[config.mk]
export PLATFORM = asap7
export DESIGN_NAME = mux_l1_tx
export DESIGN_NICKNAME = d
export VERILOG_FILES = /design/src/rtl/phy_pkg.sv /design/src/rtl/mux_l1_slice.sv /design/src/rtl/mux_l1_tx.sv
export SDC_FILE = /design/constraint.sdc
export NUM_CORES = 1
export LEC_CHECK = 0
export BUFFER_PORTS_ARGS = -buffer_cell BUFx2_ASAP7_75t_R
export CAP_MARGIN = 20
export CELL_PAD_IN_SITES_DETAIL_PLACEMENT = 0
export CELL_PAD_IN_SITES_GLOBAL_PLACEMENT = 2
export CORE_ASPECT_RATIO = 1.1
export CORE_UTILIZATION = 36
export CORNER = WC
export CTS_CLUSTER_SIZE = 28
export DETAILED_ROUTE_END_ITERATION = 8
export PLACE_DENSITY = 0.85
export SLEW_MARGIN = 30
export SYNTH_ARGS = -nofsm -noshare
export SYNTH_HDL_FRONTEND = slang
export SYNTH_SLANG_ARGS = --single-unit
[constraint.sdc]
# times in ps, capacitances in fF
create_clock -name clk_2f -period 540 [get_ports clk_2f]
set_input_delay 27 -clock clk_2f [delete_from_list [all_inputs] [get_ports clk_2f]]
set_output_delay 27 -clock clk_2f [all_outputs]
set_load 2 [all_outputs]
[src/rtl/phy_pkg.sv]
// Shared PHY constants for the TX mux and the RX demux: lane width, idle fill
// byte, lane counts and slot-phase encoding.
package phy_pkg;

    localparam int DW          = 8;
    localparam int N_PAR_LANES = 4;
    localparam int N_SER_LANES = 2;

    localparam logic [7:0] IDLE_BYTE = 8'hBC;

    localparam logic PH_EVEN = 1'b0;
    localparam logic PH_ODD  = 1'b1;

endpackage

[src/rtl/mux_l1_slice.sv]
// One 2:1 time-slice of the first-level TX mux: even lane passes straight to the
// output register, odd lane is parked in a hold register for the next slot.
module mux_l1_slice
    import phy_pkg::*;
#(
    parameter int             DW        = phy_pkg::DW,
    parameter bit             IDLE_FILL = 1'b0,
    parameter logic [DW-1:0]  IDLE_VAL  = {DW{1'b0}}
) (
    input  logic          clk_2f,
    input  logic          rst_n,
    input  logic          srst,
    input  logic          phase,
    input  logic [DW-1:0] data_even,
    input  logic          valid_even,
    input  logic [DW-1:0] data_odd,
    input  logic          valid_odd,
    output logic [DW-1:0] data_out,
    output logic          valid_out
);

    logic [DW-1:0] hold_data_r;
    logic          hold_valid_r;
    logic [DW-1:0] out_data_r;
    logic          out_valid_r;

    logic [DW-1:0] hold_data_nxt_s;
    logic          hold_valid_nxt_s;
    logic [DW-1:0] slot_data_s;
    logic          slot_valid_s;
    logic [DW-1:0] out_data_nxt_s;

    // Select the lane owning this slot and park the odd lane on the even edge
    always_comb begin
        hold_data_nxt_s  = hold_data_r;
        hold_valid_nxt_s = hold_valid_r;
        slot_data_s      = hold_data_r;
        slot_valid_s     = hold_valid_r;
        if (phase == PH_EVEN) begin
            hold_data_nxt_s  = data_odd;
            hold_valid_nxt_s = valid_odd;
            slot_data_s      = data_even;
            slot_valid_s     = valid_even;
        end else begin
            slot_data_s      = hold_data_r;
            slot_valid_s     = hold_valid_r;
        end
    end

    // An empty slot either keeps the previous byte or shows the idle pattern
    always_comb begin
        out_data_nxt_s = out_data_r;
        if (slot_valid_s) begin
            out_data_nxt_s = slot_data_s;
        end else if (IDLE_FILL) begin
            out_data_nxt_s = IDLE_VAL;
        end else begin
            out_data_nxt_s = out_data_r;
        end
    end

    // Hold and output registers
    always_ff @(posedge clk_2f or negedge rst_n) begin
        if (!rst_n) begin
            hold_data_r  <= {DW{1'b0}};
            hold_valid_r <= 1'b0;
            out_data_r   <= {DW{1'b0}};
            out_valid_r  <= 1'b0;
        end else if (srst) begin
            hold_data_r  <= {DW{1'b0}};
            hold_valid_r <= 1'b0;
            out_data_r   <= {DW{1'b0}};
            out_valid_r  <= 1'b0;
        end else begin
            hold_data_r  <= hold_data_nxt_s;
            hold_valid_r <= hold_valid_nxt_s;
            out_data_r   <= out_data_nxt_s;
            out_valid_r  <= slot_valid_s;
        end
    end

    assign data_out  = out_data_r;
    assign valid_out = out_valid_r;

endmodule

[src/rtl/mux_l1_tx.sv]
// TX first-level lane mux: four frame-rate byte lanes onto two double-rate lanes.
// Define MUX_L1_IDLE_FILL_EN to send IDLE_BYTE in empty slots instead of holding.
module mux_l1_tx
    import phy_pkg::*;
#(
    parameter int                 DW        = phy_pkg::DW,
    parameter logic [DW-1:0]      IDLE_BYTE = phy_pkg::IDLE_BYTE
) (
    input  logic          clk_2f,
    input  logic          reset_L,
    input  logic [DW-1:0] data_0,
    input  logic [DW-1:0] data_1,
    input  logic [DW-1:0] data_2,
    input  logic [DW-1:0] data_3,
    input  logic          valid_0,
    input  logic          valid_1,
    input  logic          valid_2,
    input  logic          valid_3,
    output logic [DW-1:0] data_00,
    output logic [DW-1:0] data_11,
    output logic          valid_00,
    output logic          valid_11,
    output logic          phase
);

`ifdef MUX_L1_IDLE_FILL_EN
    localparam bit IDLE_FILL_EN = 1'b1;
`else
    localparam bit IDLE_FILL_EN = 1'b0;
`endif

    logic phase_r;
    logic srst_s;

    // No soft-reset source exists at this level; the slices still honour one
    assign srst_s = 1'b0;

    // Slot phase: first edge after reset is the even-lane load edge
    always_ff @(posedge clk_2f or negedge reset_L) begin
        if (!reset_L) begin
            phase_r <= PH_EVEN;
        end else if (srst_s) begin
            phase_r <= PH_EVEN;
        end else begin
            phase_r <= ~phase_r;
        end
    end

    assign phase = phase_r;

    mux_l1_slice #(
        .DW        (DW),
        .IDLE_FILL (IDLE_FILL_EN),
        .IDLE_VAL  (IDLE_BYTE)
    ) u_slice_a (
        .clk_2f     (clk_2f),
        .rst_n      (reset_L),
        .srst       (srst_s),
        .phase      (phase_r),
        .data_even  (data_0),
        .valid_even (valid_0),
        .data_odd   (data_1),
        .valid_odd  (valid_1),
        .data_out   (data_00),
        .valid_out  (valid_00)
    );

    mux_l1_slice #(
        .DW        (DW),
        .IDLE_FILL (IDLE_FILL_EN),
        .IDLE_VAL  (IDLE_BYTE)
    ) u_slice_b (
        .clk_2f     (clk_2f),
        .rst_n      (reset_L),
        .srst       (srst_s),
        .phase      (phase_r),
        .data_even  (data_2),
        .valid_even (valid_2),
        .data_odd   (data_3),
        .valid_odd  (valid_3),
        .data_out   (data_11),
        .valid_out  (valid_11)
    );

endmodule

==> reports/metrics.cfg, run 1 <==
[place]
hpwl_um = 356
io_buffers = 56
pre_cts_ws_ps = 204
placed_cells = 291
gp_congestion = 0.518
place_area_um2 = 29.9

[logic_synthesis]
synth_cells = 142
synth-main-ff-cell = DFFASRHQNx1
syn_avg_cell_area_um2 = 0.161
syn_area_um2 = 22.9
synth.distinct_cells = 15
synthTopCellsByCount = 37 x DFFASRHQNx1, 28 x INVx1, 23 x AO21x1, 16 x AO32x1, 13 x NOR2x1
synth_area_leaders = DFFASRHQNx1 61%, AO21x1 8.8%, AO32x1 8.2%, INVx1 5.4%, NOR2x1 5.0%
netlist.area_leader.share_pct = 61.3
yosys_warnings = 1
seq_area_frac_synth_pct = 61.3
async_flop_share_pct = 100
ys_ff_latch = 37
synth.most_common_cell = DFFASRHQNx1
synth_top_area_cell = DFFASRHQNx1

[hold_path]
hold_start = data_0[7]
hold_class = primary input to flop
hold_depth = 3

[layout]
diodes = 0
final_cells = 344
final_nets = 321
final_cell_area_um2 = 34.0
area_delta_synth_final_pct = 48.8
multi_input_area_um2 = 6.93
register_area_um2 = 14.0
final_layout_size_suffix_gt1_share_pct = 44.0
num-fill-cells = 348

[pwr]
p_total_uw = 122
vdd_drop_max_uv = 1170
p_leak_nw = 288
powerDensity_nw_per_um2 = 3580

[floorplan]
core_um2 = 61.2
initial_utilization_pct = 37.4
io_pins = 57
die-area_um2 = 99.5
die_w_um = 9.60
rows = 30
die_h_um = 10.4

[run]
maxCapViolations = 0

[clock_tree]
clock_sinks = 37
cts-root-buf = BUFx2
postCtsResizedCells = 0
numCtsBuffers = 5
clk_latency_ps = 75
hold_buffers = 32
max-clock-path-buffers = 2
cts_tree = done
clk_pin_slew_ps = 53
post-cts-setup-buffers = 0
cts-htree-levels = 2

[timing]
worst_pin_slew_ps = 164
final.setup.tns_ps = 0
grt_setup_unrepaired = no
fmax_mhz = 2670
timing.final.ws_setup_ps = 165
fin_crit_ps = 375
slew_viol_final = 0
period_share_pct = 69.4
report.final.setup_viol = 0
clock_skew_ps = 7.99
finalHoldViolations = 0
slew_headroom_pct = 48.9

[critical_path]
rr_endpoint = u_slice_a.data_out[3]
required_ps = 513
start_kind = flop
path_cells = BUFx3 -> INVx2 -> BUFx2
timing.rr.start = phase
path_buf_inv = 3
cp.depth = 3
crit_arrival_ps = 348
slowest_delay_ps = 97
slowest_stage = DFFASRHQNx1
crit_path_end_kind = primary output
timing_worst_setup_path_type = flop to primary output
critPathCapture = phase
rr_worst_depth = 4
critPathTopFamily = buffers and inverters
r2r_slack_ps = 199
path_max_fanout = 26
crit_start = phase

[drt]
m4_length_um = 55
totalWireLength_um = 485
dr_wl_m3_um = 231
drt-m2-wl_um = 175
first_iter_violations = 18
via_per_inst = 5.30
first_pass_iters = 4
via_count = 1823
wl_per_cell_um = 1.41
drc_errors = 0
ant_nets = 0

[outcome]
outcome = completed

[global_route]
grt_first_pass_wirelength_um = 779
grt_max_degree = 38
gr-total-overflow = 0
grtUsageTotal_pct = 6.16
grt_pass1_vias = 1778

## layer usage
metal | global-route usage (%) | share of wire, % | vias up
M7 | 0 | 0 | -
M6 | 0 | 0 | 0
M5 | 2.44 | 4.7 | 0
M4 | 3.46 | 11 | 24
M3 | 11.4 | 48 | 101
M2 | 13.3 | 36 | 979
M1 | - | - | 719
## area by class of cell
type                            instances  area share, %
Clock buffer                            8           2.48
Inverter                               29           3.77
Multi-Input combinational cell         70           20.3
Sequential cell                        37           41.2
Tap cell                               60           5.14
Tie cell                               37           4.75
Timing Repair Buffer                  103           22.3
## cell families (layout without fill, tap and decap cells)
kind of cell | after synthesis | after routing | share of synthesized area (%)
other cells | 1 | 37 | 0.191
simple gates | 18 | 18 | 7.39
buf+inv | 34 | 140 | 8.22
flops | 37 | 37 | 61.3
compound gates | 52 | 52 | 22.9
## through the flow
step	hold WS (ps)	util [%]
detailed placement	62.5	48.8
global placement	62.3	48.8
CTS	0.178	54.0
global route	0.0669	55.6
floorplan	-1.25	-
finish	5.25	55.6
## worst min-delay path by stage
| stage | endpoint | slack [ps] |
|---|---|---|
| 3_3_place_gp | u_slice_b.hold_data_r[7] | 62 |
| 2_1_floorplan | phase | -1 |
| 3_5_place_dp | u_slice_a.data_out[6] | 63 |
| 5_1_grt | u_slice_a.data_out[7] | 0.07 |
| 6_report | u_slice_a.data_out[7] | 5 |
| 4_1_cts | u_slice_a.hold_data_r[4] | 0.2 |
## registers in the layout, indices dropped and copies added (netlist names)
signal,cells
phase,1
u_slice_a.data_out,8
u_slice_a.hold_data_r,8
u_slice_a.hold_valid_r,1
u_slice_a.valid_out,1
u_slice_b.data_out,8
u_slice_b.hold_data_r,8
u_slice_b.hold_valid_r,1
u_slice_b.valid_out,1
## tightest hold or removal path, stage by stage
cell and delay [ps]:
BUFx2 24, AO32x1 36, AO21x1 27
## cells in the final DEF (no fill, tap or decap)
master / instances
AO21x2: 8
AOI21x1: 2
DFFASRHQNx1: 37
AO32x1: 16
NAND2x1: 3
NOR2x1: 13
BUFx3: 3
BUFx10: 2
BUFx2: 105
NOR2x2: 2
AO21x1: 23
TIEHIx1: 37
OA21x2: 3
INVx2: 1
BUFx5: 1
INVx1: 28
## power by group
| part | internal, mW | leakage [nW] | switching, mW |
|---|---|---|---|
| combinational | 0.0134 | 182 | 0.0118 |
| clock | 0.0209 | 14.1 | 0.0194 |
| sequential | 0.0544 | 91.0 | 0.00174 |
Power figures use the tool's default switching activity.
==> run 2, diff against run 1 <==
--- a/config.mk
+++ b/config.mk
@@ -10,11 +10,11 @@
 export CELL_PAD_IN_SITES_DETAIL_PLACEMENT = 0
 export CELL_PAD_IN_SITES_GLOBAL_PLACEMENT = 2
 export CORE_ASPECT_RATIO = 1.1
-export CORE_UTILIZATION = 36
+export CORE_UTILIZATION = 30
 export CORNER = WC
 export CTS_CLUSTER_SIZE = 28
 export DETAILED_ROUTE_END_ITERATION = 8
-export PLACE_DENSITY = 0.85
+export PLACE_DENSITY = 0.76
 export SLEW_MARGIN = 30
 export SYNTH_ARGS = -nofsm -noshare
 export SYNTH_HDL_FRONTEND = slang
==> constraint.sdc (replaced) <==
# times in ps, capacitances in fF
create_clock -name clk_2f -period 330 [get_ports clk_2f]
set_input_delay 16.5 -clock clk_2f [delete_from_list [all_inputs] [get_ports clk_2f]]
set_output_delay 16.5 -clock clk_2f [all_outputs]
set_load 2 [all_outputs]
==> run 2 against run 1 <==
  * Non-clock buffer count is 19 higher
  * Sequential cell count unchanged
  * Final area rose by 5.6%
  * Final cell count increased by 7.3%
==> reports/metrics.cfg, run 2 (synthesis results as in run 1) <==
[drt]
totalWireLength_um = 520  ; +7.2%
via_per_inst = 5.20  ; -1.9%
first_iter_violations = 39  ; +21
drc_errors = 0  ; unchanged
ant_nets = 0  ; unchanged
wl_per_cell_um = 1.41  ; about the same
via_count = 1918  ; +5.2%
first_pass_iters = 2  ; -2

[critical_path]
required_ps = 384  ; -129 ps
path_max_fanout = 9  ; -65%
crit_path_end_kind = flop
start_kind = flop
crit_arrival_ps = 374  ; +26 ps
timing_worst_setup_path_type = flop to flop

[timing]
period_share_pct = 97.0
clock_skew_ps = 7.84  ; -0.153 ps
report.final.setup_viol = 0  ; unchanged
slew_headroom_pct = 67.1  ; +18 points
final.setup.tns_ps = 0  ; unchanged
worst_pin_slew_ps = 105  ; -58.1 ps
timing.final.ws_setup_ps = 9.86  ; -155 ps
slew_viol_final = 0  ; unchanged
fmax_mhz = 3120
grt_setup_unrepaired = no
fin_crit_ps = 320
finalHoldViolations = 0  ; unchanged

[floorplan]
rows = 33  ; +10%
die_h_um = 11.2  ; +7.7%
core_um2 = 73.6  ; +20%
die-area_um2 = 115  ; +16%
initial_utilization_pct = 31.1  ; -6.3 points
die_w_um = 10.3  ; +7.6%
io_pins = 57  ; unchanged

[clock_tree]
cts-htree-levels = 2  ; unchanged
clk_latency_ps = 78  ; +3 ps
numCtsBuffers = 5  ; unchanged
cts-root-buf = BUFx2
clk_pin_slew_ps = 55  ; +2 ps
max-clock-path-buffers = 2  ; unchanged
cts_tree = done
clock_sinks = 37  ; unchanged

[place]
hpwl_um = 358  ; +0.67%
io_buffers = 56  ; unchanged
gp_congestion = 0.537  ; +3.8%
pre_cts_ws_ps = 16.2  ; -187 ps

[hold_path]
hold_class = primary input to flop

[layout]
register_area_um2 = 14.0  ; unchanged
final_nets = 340  ; +5.9%
final_layout_size_suffix_gt1_share_pct = 47.5  ; +3.5 points
final_common_cell = BUFx2
layout_common_cells = 120 x BUFx2, 37 x DFFASRHQNx1, 37 x TIEHIx1
area_delta_synth_final_pct = 57.1
multi_input_area_um2 = 6.93  ; unchanged
num-fill-cells = 425  ; +22%
diodes = 0  ; unchanged

[global_route]
gr-total-overflow = 0  ; unchanged
grt_pass1_vias = 1915  ; +7.7%
grtUsageTotal_pct = 5.94  ; -0.22 points
grt_max_degree = 38  ; unchanged
grt_first_pass_wirelength_um = 888  ; +14%

[pwr]
p_leak_nw = 328  ; +14%
p_total_uw = 207  ; +70%
powerDensity_nw_per_um2 = 5770  ; +61%
vdd_drop_max_uv = 1900  ; +62%

[run]
maxCapViolations = 0  ; unchanged

[outcome]
outcome = completed

## run 2: path summary, 6_finish.rpt
| check | endpoint | cells after the start | slack [ps] | from |
|---|---|---|---|---|
| max | u_slice_b.data_out[7] | 4 | 10 | phase |
| min in group asynchronous | u_slice_a.data_out[5] | 5 | 21 | reset_L |
| max reg2reg | u_slice_b.data_out[7] | 4 | 10 | phase |
| min | u_slice_b.hold_data_r[5] | 4 | 9 | data_3[5] |
| max in group asynchronous | u_slice_b.hold_data_r[0] | 5 | 270 | reset_L |
| min reg2reg | u_slice_b.hold_data_r[1] | 2 | 98 | u_slice_b.hold_data_r[1] |
## run 2: metal layers
metal / GRT usage (%) / wire [µm] / up-vias / share of wire (%)
M1: - / - / 757 / -
M6: 0 / 0 / 0 / 0
M2: 12.5 / 210 / 1038 / 40
M7: 0 / 0 / - / 0
M4: 2.80 / 48 / 25 / 9.2
M5: 1.99 / 22 / 0 / 4.2
M3: 11.8 / 239 / 98 / 46
## run 2: per-stage QoR
step / std cells / util [%] / instance area [µm²] / hold WS, ps
floorplan: 178 / - / 24.5 / -11.7
global placement: 301 / 41.5 / 30.5 / 51.4
detailed placement: 301 / 41.5 / 30.6 / 51.6
CTS: 368 / 48.7 / 35.9 / 5.82
global route: 369 / 48.8 / 35.9 / 2.00
finish: 369 / 48.8 / 35.9 / 8.92
## run 2: report_power, final
part | internal [mW] | switching (mW) | total [mW] | leakage, nW
clock network | 0.0379 | 0.0339 | 0.0719 | 15.6
registers | 0.0889 | 0.00276 | 0.0917 | 91.0
logic | 0.0237 | 0.0199 | 0.0438 | 221
## run 2: critical path: stages (launching register included)
cell	delay, ps
DFFASRHQNx1	115
BUFx6f	43
BUFx2	32
AOI21x1	54
AO21x2	51
## run 2: area by class of cell
cell class | count | area share (%)
flip-flops and latches | 37 | 39.0
repair buffers | 122 | 25.7
multi-input cells | 70 | 19.3
well taps | 66 | 5.35
tie cells | 37 | 4.50
inverters | 29 | 3.61
clock buffers | 8 | 2.56
## run 2: repair_timing
| item | 4_1_cts | 5_1_grt |
|---|---|---|
| endpoints found under the hold margin | 71 | 0 |
| hold buffers | 56 | 0 |
| setup endpoints to repair | 1 | 2 |
| pin swaps | 0 | 1 |
| setup buffers | 3 | 1 |
